### config.mk
export PLATFORM = asap7
export DESIGN_NAME = pc_branch_ctrl
export DESIGN_NICKNAME = d
export VERILOG_FILES = /design/src/rtl/mips_pkg.sv /design/src/rtl/branch_target_adder.sv /design/src/rtl/pc_branch_ctrl.sv
export SDC_FILE = /design/constraint.sdc
export NUM_CORES = 1
export LEC_CHECK = 0
export BUFFER_PORTS_ARGS = -buffer_cell BUFx4_ASAP7_75t_R
export CAP_MARGIN = 25
export CORE_ASPECT_RATIO = 1.25
export CORE_UTILIZATION = 32
export CORNER = BC
export CTS_CLUSTER_SIZE = 20
export DETAILED_ROUTE_END_ITERATION = 7
export PLACE_DENSITY_LB_ADDON = 0.25
export SLEW_MARGIN = 25
export SYNTH_ARGS = -nofsm -noshare
export SYNTH_HDL_FRONTEND = slang
export SYNTH_SLANG_ARGS = --single-unit
### constraint.sdc
# times in ps, capacitances in fF
create_clock -name clk -period 320 [get_ports clk]
set_input_delay 16 -clock clk [delete_from_list [all_inputs] [get_ports clk]]
set_output_delay 16 -clock clk [all_outputs]
set_load 1 [all_outputs]
### src/rtl/mips_pkg.sv
// Shared definitions for the branch/PC control slice: FSM encoding, PC step,
// counter width and the saturating-increment helper.
package mips_pkg;

  typedef enum logic [0:0] {
    ST_RUN    = 1'b0,
    ST_SQUASH = 1'b1
  } br_state_e;

  localparam logic [31:0] PC_INC = 32'd4;
  localparam int CNT_W = 16;
  localparam logic [CNT_W-1:0] CNT_MAX = {CNT_W{1'b1}};
  localparam logic [CNT_W-1:0] CNT_ONE = {{(CNT_W-1){1'b0}}, 1'b1};

  function automatic logic [CNT_W-1:0] sat_inc(input logic [CNT_W-1:0] val, input logic en);
    logic [CNT_W-1:0] res;
    if (en && (val != CNT_MAX)) begin
      res = val + CNT_ONE;
    end else begin
      res = val;
    end
    return res;
  endfunction

endpackage

### src/rtl/branch_target_adder.sv
// Combinational branch target: pc4 + (sign-extended imm << 2), wrapping mod 2^32.
module branch_target_adder (
  input  logic [31:0] pc4,
  input  logic [15:0] imm,
  output logic [31:0] target
);

  logic [31:0] offset_s;

  // Word-aligned signed offset and the wrapping add.
  always_comb begin
    offset_s = {{14{imm[15]}}, imm, 2'b00};
    target   = pc4 + offset_s;
  end

endmodule

### src/rtl/pc_branch_ctrl.sv
// Fetch PC sequencing with taken-branch redirect, pipeline squash FSM and
// saturating branch statistics.
module pc_branch_ctrl
  import mips_pkg::*;
#(
  parameter logic [31:0] RESET_PC    = 32'h0000_0000,
  parameter int          FLUSH_DEPTH = 2
) (
  input  logic                   clk,
  input  logic                   rst,
  input  logic                   stall,
  input  logic                   br_valid,
  input  logic                   br_taken,
  input  logic [31:0]            br_pc4,
  input  logic [15:0]            br_imm,
  output logic [31:0]            pc,
  output logic [FLUSH_DEPTH-1:0] flush,
  output logic                   redirect,
  output logic [CNT_W-1:0]       br_count,
  output logic [CNT_W-1:0]       taken_count
);

  localparam logic [1:0] SQ_LOAD = 2'(FLUSH_DEPTH - 1);

  br_state_e   state_r;
  br_state_e   state_s;
  logic [1:0]  sq_cnt_r;
  logic [1:0]  sq_cnt_s;
  logic [31:0] pc_s;
  logic [31:0] target_s;
  logic        accept_s;
  logic        take_s;

  branch_target_adder u_target (
    .pc4    (br_pc4),
    .imm    (br_imm),
    .target (target_s)
  );

  // Next-state, squash countdown and next-PC selection; branches are only seen in RUN.
  always_comb begin
    state_s  = state_r;
    sq_cnt_s = sq_cnt_r;
    accept_s = 1'b0;
    take_s   = 1'b0;
    pc_s     = pc;
    case (state_r)
      ST_RUN: begin
        accept_s = br_valid;
        take_s   = br_valid & br_taken;
        if (take_s) begin
          state_s  = ST_SQUASH;
          sq_cnt_s = SQ_LOAD;
        end else begin
          state_s  = ST_RUN;
          sq_cnt_s = sq_cnt_r;
        end
      end
      ST_SQUASH: begin
        if (sq_cnt_r == 2'd0) begin
          state_s  = ST_RUN;
          sq_cnt_s = 2'd0;
        end else begin
          state_s  = ST_SQUASH;
          sq_cnt_s = sq_cnt_r - 2'd1;
        end
      end
      default: begin
        state_s  = ST_RUN;
        sq_cnt_s = 2'd0;
      end
    endcase
    // A taken branch overrides stall; stall otherwise freezes the PC only.
    if (take_s) begin
      pc_s = target_s;
    end else if (!stall) begin
      pc_s = pc + PC_INC;
    end else begin
      pc_s = pc;
    end
  end

  // Flush is a direct decode of the squash state.
  always_comb begin
    if (state_r == ST_SQUASH) begin
      flush = {FLUSH_DEPTH{1'b1}};
    end else begin
      flush = {FLUSH_DEPTH{1'b0}};
    end
  end

  // State, PC, redirect pulse and statistics registers.
  always_ff @(posedge clk or posedge rst) begin
    if (rst) begin
      state_r     <= ST_RUN;
      sq_cnt_r    <= 2'd0;
      pc          <= RESET_PC;
      redirect    <= 1'b0;
      br_count    <= {CNT_W{1'b0}};
      taken_count <= {CNT_W{1'b0}};
    end else begin
      state_r     <= state_s;
      sq_cnt_r    <= sq_cnt_s;
      pc          <= pc_s;
      redirect    <= take_s;
      br_count    <= sat_inc(br_count, accept_s);
      taken_count <= sat_inc(taken_count, take_s);
    end
  end

endmodule

Yosys cells after proc, flatten, opt, wreduce, memory -nomap -nowiden. Index checks and enable logic that the tools add are counted.

Output and inout bits: 67. Flip-flop bits (word level): 68. Logic and storage cells: 31. Input port bits: 53.

Muxes and demuxes: 11. Add/sub/neg operators: 5. Bitwise operators: 2. Equality and inequality tests: 4. Reduce and logical (&&, ||, !) cells: 3.

Operators with widths (count): $mux 32 (2); $add 16x1->16 const B (2); $add 32x3->32 const B (1); $add 32x32->32 (1); $ne 16x16->1 const B (2); $mux 2 (3); $mux 1 (4); $pmux 2 s2 (1); $logic_and 1x1->1 (2); $logic_not 2->1 (1); $ne 2x1->1 const B (1); $ne 2x2->1 const B (1); $pmux 1 s2 (1); $sub 2x1->2 const B (1); $and 1x1->1 (1); $not 1->1 (1).

Logic depth before layout (Yosys ltp). Gate-level depths: netlist of the first run.

Word-level depth: 3. Depth in mapped cells: 10. Depth with buffers taken out: 10.

Cells and area by module. Synthesis of the first run repeated with hierarchy kept, for this count alone.

Cells, all modules: 616. Area, all modules: 81.925 sq um.

Modules (own cells, without submodules): pc_branch_ctrl (area each 54.675 sq um, cells each 374, instances 1); branch_target_adder (area each 27.250 sq um, cells each 242, instances 1).

Worst setup path after synthesis of the first run. OpenSTA, ideal clock, no wires.

Path type: flip-flop to flip-flop. From: register pc[2]. To: register pc[31]. Cell stages (with the launch flop): 10. Setup time: 5.2 ps. Clock period less this slack: 289.3 ps. Path slack: 30.7 ps. Arrival time: 284.1 ps. Buffers on the path: 1. Data required time: 314.8 ps. Cell sequence: DFFASRHQNx1 > OR5x1 > OR5x1 > BUFx3 > OR3x1 > OR5x1 > OR3x1 > XNOR2x1 > AND2x2 > AO21x2.

Word-level cells in the longest chain between the ends: 3.

Ends and longest elaborated chain: start, declared (RTL line pc_branch_ctrl.sv:16) `output logic [31:0] pc,`; start signal, assigned (RTL line pc_branch_ctrl.sv:104) `pc <= pc_s;`; $add 32x3->32 (RTL line pc_branch_ctrl.sv:77) `pc_s = pc + PC_INC;`; $mux 32 (RTL line pc_branch_ctrl.sv:76) `end else if (!stall) begin`; $mux 32 (RTL line pc_branch_ctrl.sv:74) `if (take_s) begin`.

Every way passes these cells. The select of a mux whose other input is x is not followed. A chain may end at the register's enable or synchronous reset.

Worst setup path after layout of the first run.
From: register pc[4]. To: register pc[31].

Same word-level chain as after synthesis.

==> results of run 1 <==
## worst register-to-register path: stages (launching register included)
cell and delay, ps:
DFFASRHQNx1_ASAP7_75t_R 51, OR5x1_ASAP7_75t_R 46, OR5x1_ASAP7_75t_R 43, OR3x1_ASAP7_75t_R 32, OR5x1_ASAP7_75t_R 42, OR3x1_ASAP7_75t_R 29, XNOR2x1_ASAP7_75t_R 17, AND2x2_ASAP7_75t_R 14
AO21x2_ASAP7_75t_R 18
## cell usage after synthesis
cell and number:
INVx1_ASAP7_75t_R 90, DFFASRHQNx1_ASAP7_75t_R 68, XNOR2x2_ASAP7_75t_R 56, AO21x1_ASAP7_75t_R 54
AND2x2_ASAP7_75t_R 43, AND3x1_ASAP7_75t_R 36, XOR2x2_ASAP7_75t_R 27, NAND2x1_ASAP7_75t_R 26
OR3x1_ASAP7_75t_R 26, OA21x2_ASAP7_75t_R 25, OR2x2_ASAP7_75t_R 24, BUFx2_ASAP7_75t_R 23
OAI21x1_ASAP7_75t_R 19, OR4x1_ASAP7_75t_R 18, NOR2x1_ASAP7_75t_R 15, OR5x1_ASAP7_75t_R 13
MAJx2_ASAP7_75t_R 10, AO32x1_ASAP7_75t_R 9, AO221x1_ASAP7_75t_R 6, AND4x1_ASAP7_75t_R 5
AO22x1_ASAP7_75t_R 5, OA211x2_ASAP7_75t_R 5, AOI21x1_ASAP7_75t_R 4, AO31x2_ASAP7_75t_R 3
AOI211x1_ASAP7_75t_R 3, BUFx4f_ASAP7_75t_R 3, BUFx3_ASAP7_75t_R 2, OA31x2_ASAP7_75t_R 2
OR3x2_ASAP7_75t_R 2, OR3x4_ASAP7_75t_R 2, AO211x2_ASAP7_75t_R 1, AO21x2_ASAP7_75t_R 1
AOI22x1_ASAP7_75t_R 1, FAx1_ASAP7_75t_R 1, NOR3x1_ASAP7_75t_R 1, OA33x2_ASAP7_75t_R 1
TIEHIx1_ASAP7_75t_R 1, XNOR2x1_ASAP7_75t_R 1
## logic make-up (layout without fill, tap and decap cells)
group	Yosys count	count (layout)	share of synthesized area
compound gates	139	139	0.189
simple gates	211	211	0.237
other cells	1	68	0.000535
buf+inv	118	237	0.0751
flops	68	68	0.315
xor+xnor	84	84	0.165
fa+ha+maj	11	11	0.0186
## worst paths after layout
| kind | startpoint | slack [ps] | to |
|---|---|---|---|
| setup / recovery | pc[4]$_DFFE_PP0P_ | 25 | pc[31]$_DFFE_PP0P_ |
| min in group asynchronous | rst | 11 | taken_count[9]$_DFFE_PP0P_ |
| setup reg to reg | pc[4]$_DFFE_PP0P_ | 25 | pc[31]$_DFFE_PP0P_ |
| hold / removal | br_valid | 3 | br_count[15]$_DFFE_PP0P_ |
| max in group asynchronous | rst | 234 | pc[2]$_DFFE_PP0P_ |
| hold reg to reg | br_count[15]$_DFFE_PP0P_ | 42 | br_count[15]$_DFFE_PP0P_ |
## registers in the layout, indices dropped and copies added, names as in the netlist
register     flops
br_count        16
taken_count     16
redirect         1
pc              32
state_r          1
sq_cnt_r         2
## power by group
part	internal, mW	switching [mW]	leakage, nW
combinational	0.478	0.299	53.2
clock	0.161	0.118	1.77
sequential	0.428	0.100	7.92
## area by class of cell
cell class	instances	area (µm²)	share of cell area
clock buffer	15	2.00	0.0196
tap	130	3.79	0.0372
multi-input combinational	445	49.8	0.488
clock inverter	1	0.102	0.00100
sequential	68	25.8	0.253
inverter	90	3.95	0.0387
tie	68	2.97	0.0292
timing repair buffer	131	13.6	0.134
## layer usage
metal  track usage  vias up  routed length [µm]
M3           0.139      242                 884
M4          0.0173       70                 111
M7               0        -                   0
M5          0.0192        0                  72
M2           0.142     3256                 667
M1               -     2424                   -
M6               0        0                   0
## per-stage QoR
stage / utilization / area, µm² / instances / worst slack (ps)
3_3_place_gp: 0.395 / 98.9 / 925 / 31.0
5_1_grt: 0.408 / 102 / 948 / 16.8
6_report: 0.408 / 102 / 948 / 24.7
4_1_cts: 0.405 / 101 / 944 / 24.2
3_5_place_dp: 0.395 / 98.9 / 925 / 28.4
2_1_floorplan: - / 84.7 / 699 / 30.7
==> metrics.txt, run 1 <==
WS Path Type=flop to flop; aggregate negative setup slack=0 ps; global-route usage over all layers=0.0655; commonest non-fill, non-tap cell in the layout=BUFx4_ASAP7_75t_R; register area share after synthesis=0.315; headroom to the max-slew limit=0.740; Buf+Inv Stages, Crit Path=0; detailed placer's ending HPWL=1.38 mm; share of final-layout standard cells stronger than drive strength 1=0.428; cell types with the largest area share after synthesis=DFFASRHQNx1_ASAP7_75t_R, XNOR2x2_ASAP7_75t_R, AO21x1_ASAP7_75t_R; routed wire length=1.74 mm; Final Hold Fails=0; post-cts repair resize count=0; Ant. Diodes=0; total power=1.59 mW; top library cells by usage in the layout, fill and taps aside=BUFx4_ASAP7_75t_R, INVx1_ASAP7_75t_R, DFFASRHQNx1_ASAP7_75t_R, TIEHIx1_ASAP7_75t_R, XNOR2x2_ASAP7_75t_R; overall die height=19.9 µm; chain of cells forming the critical path=OR5x1 > OR5x1 > OR3x1 > OR5x1 > OR3x1 > XNOR2x1 > AND2x2 > AO21x2; CP arrival=338 ps; Ports=120; first-pass GRT wire length=2.75 mm; count of port buffers added during placement=119; flop and latch count out of synthesis=68; achievable frequency=3390 MHz; number of violations reported at the end of detailed-routing iteration 0=133; CTS tree=done; average cell area after synthesis=0.129 µm²; worst hold margin=2.83 ps; result of the run=complete, no violations; final RePlAce weighted congestion=0.527; leakage dissipation=62.9 nW; sort of element at the end of the critical path=flop; crit-path most repeated cell=OR5x1_ASAP7_75t_R; final max-slew violation count=0; total stage count of the critical path=8; number of library cell types mapped by synthesis=38; largest delay contributor family on the critical path=simple AND/OR/NAND/NOR gates; delay of the slowest critical-path stage=51 ps; RSZ-0062 raised after global routing=false; hold buffer count at cts=3; Vias/cell=6.32; Final Critical Period=295 ps; number of detailed-route iterations in the first pass=4; count of yosys warnings during synthesis=1; number of standard cells after synthesis=632; number of core rows=65; area inside the core boundary=250 µm²; DIE AREA=324 µm²; library cell with the largest summed area after synthesis=DFFASRHQNx1_ASAP7_75t_R; Final nets=867; total overflow reported by the global router=0; H-tree levels=3; class of the tightest hold or removal check=input port to flop; final routed DRC violation total=0; clock latency reported for the late side of the worst-skew pair=47 ps; Clock Pin Slew Worst Setup and Hold Paths=17 ps; highest net fanout along the worst path=4; required time reported for the critical path endpoint=363 ps; CTS Buf Count=9; Worst R2R Path Depth=8; Max IR drop VDD=0.00412 V; Initial Utilization=0.327; cell at the root of the clock tree=BUFx4_ASAP7_75t_R; startpoint type of the worst setup path=flop; layout filler cell count=1339; number of global-route vias before repair=5717; number of max-capacitance violations reported=0; Routed WL per cell=1.83 µm; relative area change from synthesis to final layout=24.8%; power density over cell area=15500 mW/mm²; Final Setup Violations=0; width of the die=16.3 µm; total via count after detailed routing=5992; slew at the pin closest to its max-slew limit=83.2 ps; maximum number of pins on one net before global-route repair=69; netlist area before placement=81.7 µm²; maximum buffer depth of the clock tree=2; Antenna Nets Post-Route=0; count of clock tree sinks=68; Final period util=0.923; portion of synthesized cell area occupied by the leading cell type=0.315; setup clock skew after layout=3.46 ps; cell count of the worst hold path=4; cell at the slowest stage of the critical path=DFFASRHQNx1_ASAP7_75t_R; buffer count from post-CTS setup fixing=0
Note: power is estimated with default switching activity, not from simulation.
==> run 2, diff against run 1 <==
--- a/config.mk
+++ b/config.mk
@@ -13,7 +13,10 @@
 export CTS_CLUSTER_SIZE = 20
 export DETAILED_ROUTE_END_ITERATION = 7
 export PLACE_DENSITY_LB_ADDON = 0.25
+export RECOVER_POWER = 25
 export SLEW_MARGIN = 25
 export SYNTH_ARGS = -nofsm -noshare
 export SYNTH_HDL_FRONTEND = slang
+export SYNTH_HIERARCHICAL = 1
+export SYNTH_MINIMUM_KEEP_SIZE = 0
 export SYNTH_SLANG_ARGS = --single-unit
==> metrics.txt, run 2 <==
headroom to the max-slew limit=0.668; number of instances in the placed design=913; hold buffer count at cts=5; Clock Pin Slew Worst Setup and Hold Paths=18 ps; clock latency reported for the late side of the worst-skew pair=47 ps; aggregate negative setup slack=0 ps; width of the die=16.3 µm; Routed WL per cell=1.90 µm; Antenna Nets Post-Route=0; sequential power share=0.345; netlist area before placement=81.9 µm²; XOR/XNOR share of the synthesized area=0.192; Final Critical Period=255 ps; library cell with the largest summed area after synthesis=DFFASRHQNx1_ASAP7_75t_R; maximum number of pins on one net before global-route repair=37; most used flip-flop cell after synthesis=DFFASRHQNx1_ASAP7_75t_R; H-tree levels=3; core utilization of the finished layout=0.406; startpoint type of the worst setup path=flop; Final Setup Violations=0; register with the most flip-flops=pc; Largest register FFs=32; largest registers ranked by flip-flop count=pc (32), br_count (16), taken_count (16); result of the run=complete, no violations; final non-filler cell area=102 µm²; number of standard cells after synthesis=616; average cell area after synthesis=0.133 µm²; number of library cell types mapped by synthesis=35; Max IR drop VDD=0.00298 V; cell types with the largest area share after synthesis=DFFASRHQNx1_ASAP7_75t_R, XNOR2x2_ASAP7_75t_R, XOR2x2_ASAP7_75t_R; required time reported for the critical path endpoint=354 ps; top library cells by usage in the layout, fill and taps aside=BUFx4_ASAP7_75t_R, INVx1_ASAP7_75t_R, DFFASRHQNx1_ASAP7_75t_R, TIEHIx1_ASAP7_75t_R, XNOR2x2_ASAP7_75t_R; maximum buffer depth of the clock tree=2; count of yosys warnings during synthesis=33; Vias/cell=6.51; Clock power frac=0.161; Final Hold Fails=0; Initial Utilization=0.327; buffer count from post-CTS setup fixing=0; adder-cell area share of the yosys netlist=0.0233; achievable frequency=3920 MHz; switching portion of total power=0.347; Final period util=0.797; count of port buffers added during placement=119; class of the tightest hold or removal check=input port to flop; most frequent cells after synthesis=INVx1_ASAP7_75t_R, DFFASRHQNx1_ASAP7_75t_R, XNOR2x2_ASAP7_75t_R; most common cell in the synthesized netlist=INVx1_ASAP7_75t_R; total overflow reported by the global router=0; relative area change from synthesis to final layout=23.9%; overall die height=19.9 µm; number of max-capacitance violations reported=0; routed wire length=1.78 mm; Cell Int Power=1.00 mW; slew at the pin closest to its max-slew limit=106 ps; area inside the core boundary=250 µm²; final cell count without fillers=934; number of core rows=65; Ant. Diodes=0; power density over cell area=15100 mW/mm²; proportion of synthesized flip-flops having asynchronous set or reset=1.00; final RePlAce weighted congestion=0.526; share of synthesized cell area in and, or, nand and nor gates=0.230; sort of element at the end of the critical path=flop; first-pass GRT wire length=2.79 mm; CTS Buf Count=9; leakage dissipation=59.9 nW; highest net fanout along the worst path=16; portion of synthesized cell area occupied by the leading cell type=0.315; number of global-route vias before repair=5731; global-route usage over all layers=0.0663; net switching power of the design=0.531 mW; total via count after detailed routing=6076; setup clock skew after layout=3.09 ps; detailed placer's ending HPWL=1.42 mm; CP arrival=289 ps; register area share after synthesis=0.315; area fraction in compound gates after synthesis=0.172; dominant combinational cell family by area after synthesis=simple AND/OR/NAND/NOR gates; final max-slew violation count=0; final routed DRC violation total=0; Final nets=853; RSZ-0062 raised after global routing=false; number of detailed-route iterations in the first pass=4; DIE AREA=324 µm²; combinational power share=0.494; CTS tree=done; flop and latch count out of synthesis=68; commonest non-fill, non-tap cell in the layout=BUFx4_ASAP7_75t_R; Ports=120; WS Path Type=flop to flop; post-cts repair resize count=0; area after detailed placement=99.8 µm²; count of clock tree sinks=68; number of violations reported at the end of detailed-routing iteration 0=110; cell at the root of the clock tree=BUFx4_ASAP7_75t_R; share of final-layout standard cells stronger than drive strength 1=0.438
run 2: cell count changes in the layout (fill, tap and decap cells not counted), moves of 5 or more:
cell	before	now
NAND2x1_ASAP7_75t_R	26	8
OA21x2_ASAP7_75t_R	25	10
OR4x1_ASAP7_75t_R	18	32
OR3x1_ASAP7_75t_R	26	38
AND2x2_ASAP7_75t_R	43	53
AND3x1_ASAP7_75t_R	36	26
OR2x2_ASAP7_75t_R	24	14
INVx1_ASAP7_75t_R	89	82
XOR2x2_ASAP7_75t_R	27	34
XNOR2x2_ASAP7_75t_R	56	62
AO21x1_ASAP7_75t_R	54	59
AO31x2_ASAP7_75t_R	3	8
run 2: routing by layer:
layer,GRT usage,wire length [µm]
M3,0.143,914
M2,0.141,683
M4,0.0207,122
M5,0.0164,56
M6,0,0
M7,0,0
run 2: metrics by stage:
step                worst slack (ps)  total power [mW]  hold slack, ps
floorplan                       61.4              1.04            20.6
global placement                28.2              1.30            39.8
detailed placement              25.8              1.30            29.8
CTS                             65.2              1.55            1.22
global route                    56.8              1.59           0.361
finish                          64.8              1.53            2.92
run 2: cells by family (layout without fill, tap and decap cells):
kind of cell,count (synthesis),in the layout
AOI/OAI and AO/OA,125,125
other,1,68
adders and majority gates,14,14
DFF,68,68
xor gates and xnor gates,98,98
and+or+nand+nor,203,203
buffers and inverters,107,228
run 2: final timing paths:
path                                               endpoint  cells past startpoint  slack, ps                        start
worst max-delay path             taken_count[6]$_DFFE_PP0P_                      5         65   taken_count[1]$_DFFE_PP0P_
worst min-delay path                      pc[2]$_DFFE_PP0P_                      3          3                    br_pc4[2]
worst max register to register   taken_count[6]$_DFFE_PP0P_                      5         65   taken_count[1]$_DFFE_PP0P_
worst min register to register  taken_count[15]$_DFFE_PP0P_                      1         40  taken_count[15]$_DFFE_PP0P_
max in group asynchronous                pc[12]$_DFFE_PP0P_                      6        167                          rst
min in group asynchronous          br_count[11]$_DFFE_PP0P_                      4         12                          rst
run 2: worst max-delay path: stages (launching register included):
cell	delay, ps
DFFASRHQNx1_ASAP7_75t_R	55
OR5x1_ASAP7_75t_R	47
OR3x1_ASAP7_75t_R	37
OAI21x1_ASAP7_75t_R	52
OR3x1_ASAP7_75t_R	26
XNOR2x2_ASAP7_75t_R	22
run 2: layout make-up:
type,count,area [µm²]
clock buffer,12,1.46
clock inverter,4,0.365
fill,1413,149
inverter,83,3.65
multi-input combinational,440,50.6
sequential,68,25.8
tap,130,3.79
tie,68,2.97
timing repair buffer,129,12.9
run 2: power by group through the flow:
stage | Clock [mW] | Combinational, mW | Sequential [mW]
4_1_cts | 0.252 | 0.769 | 0.528
3_3_place_gp | 0 | 0.761 | 0.536
5_1_grt | 0.261 | 0.793 | 0.536
2_1_floorplan | 0 | 0.518 | 0.520
6_report | 0.246 | 0.757 | 0.528
3_5_place_dp | 0 | 0.765 | 0.537
==> run 3, diff against run 2 <==
==> constraint.sdc (replaced) <==
# times in ps, capacitances in fF
create_clock -name clk -period 220 [get_ports clk]
set_input_delay 11 -clock clk [delete_from_list [all_inputs] [get_ports clk]]
set_output_delay 11 -clock clk [all_outputs]
set_load 1 [all_outputs]
==> metrics.txt, run 3 (synthesis results as in run 2) <==
Max IR drop VDD=0.00633 V; area inside the core boundary=250 µm²; Final Setup Violations=0; count of port buffers added during placement=119; cell at the slowest stage of the critical path=AO221x1_ASAP7_75t_R; area after detailed placement=108 µm²; net switching power of the design=0.794 mW; routed wire length=1.85 mm; switching portion of total power=0.340; Sequential cell area=25.8 µm²; largest registers ranked by flip-flop count=pc (32), br_count (16), taken_count (16); width of the die=16.3 µm; Final period util=0.995; setup clock skew after layout=3.70 ps; Cell Int Power=1.55 mW; Routed WL per cell=1.79 µm; count of clock tree sinks=68; number of core rows=65; result of the run=complete, no violations; top library cells by usage in the layout, fill and taps aside=BUFx4_ASAP7_75t_R, BUFx3_ASAP7_75t_R, INVx1_ASAP7_75t_R; number of global-route vias before repair=6192; maximum number of pins on one net before global-route repair=37; Final Worst Setup Slack=1.20 ps; Initial Utilization=0.327; startpoint type of the worst setup path=input port; Ant. Diodes=0; layout filler cell count=1351; CTS Buf Count=9; final RePlAce weighted congestion=0.547; busiest grt layer=M2; chain of cells forming the critical path=BUFx6f > AND2x4 > FAx1 > INVx1 > AO21x1 > AO21x1 > AO221x1 > AO221x1 > AO221x1 > AO32x1 > XNOR2x2 > AND2x2 > AO31x2; final max-slew violation count=0; detailed placer's ending HPWL=1.50 mm; number of max-capacitance violations reported=0; slew at the pin closest to its max-slew limit=137 ps; Clock power frac=0.133; first-pass GRT wire length=2.96 mm; crit-path most repeated cell=AO221x1_ASAP7_75t_R; required time reported for the critical path endpoint=253 ps; H-tree levels=3; headroom to the max-slew limit=0.571; grt M3 use=0.149; Clock Pin Slew Worst Setup and Hold Paths=17 ps; global-route usage over all layers=0.0704; CTS tree=done; leakage dissipation=67.4 nW; relative area change from synthesis to final layout=34.5%; Final Hold Fails=0; overall die height=19.9 µm; delay of the slowest critical-path stage=29 ps; sequential power share=0.304; Vias/cell=6.20; Final nets=950; combinational power share=0.563; maximum buffer depth of the clock tree=2; sort of element at the end of the critical path=flop; Ports=120; total area of multi-input combinational cells=50.7 µm²; RSZ-0062 raised after global routing=true; class of the tightest hold or removal check=input port to flop; number of violations reported at the end of detailed-routing iteration 0=136; final non-filler cell area=110 µm²; total overflow reported by the global router=0; commonest non-fill, non-tap cell in the layout=BUFx4_ASAP7_75t_R; clock latency reported for the late side of the worst-skew pair=48 ps; Largest register FFs=32; power density over cell area=21200 mW/mm²; CP arrival=252 ps; Antenna Nets Post-Route=0; total via count after detailed routing=6391; number of detailed-route iterations in the first pass=4; WS Path Type=input port to flop; cell at the root of the clock tree=BUFx4_ASAP7_75t_R; achievable frequency=4570 MHz; M2 track demand over resource=0.152; Final Critical Period=219 ps; final routed DRC violation total=0; pre-CTS WS=-58.4 ps; DIE AREA=324 µm²; GR Util M4=0.0210; highest net fanout along the worst path=3; register with the most flip-flops=pc; share of final-layout standard cells stronger than drive strength 1=0.499
[run 3: worst max-delay path: cells and delay by family]
kind                       cells  cell delay, ps
buffers and inverters          2              18
AOI/OAI and AO/OA              7             154
and+or+nand+nor                2              28
xor gates and xnor gates       1              21
adders and majority gates      1              18
[run 3: final timing paths]
kind                                             start                           to  slack (ps)  depth (start not counted)
max reg2reg                         pc[19]$_DFFE_PP0P_           pc[29]$_DFFE_PP0P_           2                          5
min in group asynchronous                          rst     br_count[11]$_DFFE_PP0P_          21                          4
min reg2reg                taken_count[15]$_DFFE_PP0P_  taken_count[15]$_DFFE_PP0P_          40                          1
min                                          br_pc4[2]            pc[2]$_DFFE_PP0P_           3                          4
max                                          br_pc4[2]           pc[26]$_DFFE_PP0P_           1                         13
max in group asynchronous                          rst           pc[25]$_DFFE_PP0P_         106                          5
[run 3: metal layers]
metal  vias up  wire, µm
M7           -         0
M5           0        64
M2        3485       724
M1        2600         -
M3         243       936
M6           0         0
M4          63       122
[run 3: stage by stage]
| stage | hold WS [ps] | utilization | power [mW] | cells | setup TNS [ps] |
|---|---|---|---|---|---|
| after floorplan | 15.6 | - | 1.51 | 683 | -105 |
| after global placement | 30.9 | 0.431 | 2.04 | 1005 | -615 |
| after detailed placement | 31.6 | 0.431 | 2.04 | 1005 | -624 |
| after CTS | 0.720 | 0.439 | 2.36 | 1027 | -0.0235 |
| after global routing | 0.691 | 0.440 | 2.43 | 1030 | -3.28 |
| final | 3.37 | 0.440 | 2.34 | 1030 | 0 |
[run 3: final cells by class]
class	instances	area share
repair buffers	226	0.198
well taps	130	0.0344
tie cells	68	0.0270
flip-flops and latches	68	0.234
inverters	83	0.0331
clock buffers	12	0.0113
multi-input cells	440	0.460
clock inverters	3	0.00251
[run 3: power groups by stage]
stage	Sequential (mW)	Clock, mW	Combinational, mW
after detailed placement	0.723	0	1.32
after CTS	0.712	0.318	1.33
final	0.711	0.311	1.32
after global placement	0.722	0	1.32
after floorplan	0.757	0	0.755
after global routing	0.722	0.332	1.38
[run 3: timing repair]
| action | in CTS | in global routing |
|---|---|---|
| gates resized for setup | 4 | 0 |
| setup buffers | 0 | 2 |
| hold buffers | 7 | 1 |
| pin swaps | 9 | 5 |
| setup endpoints to repair | 4 | 3 |
| hold endpoints to repair | 23 | 1 |
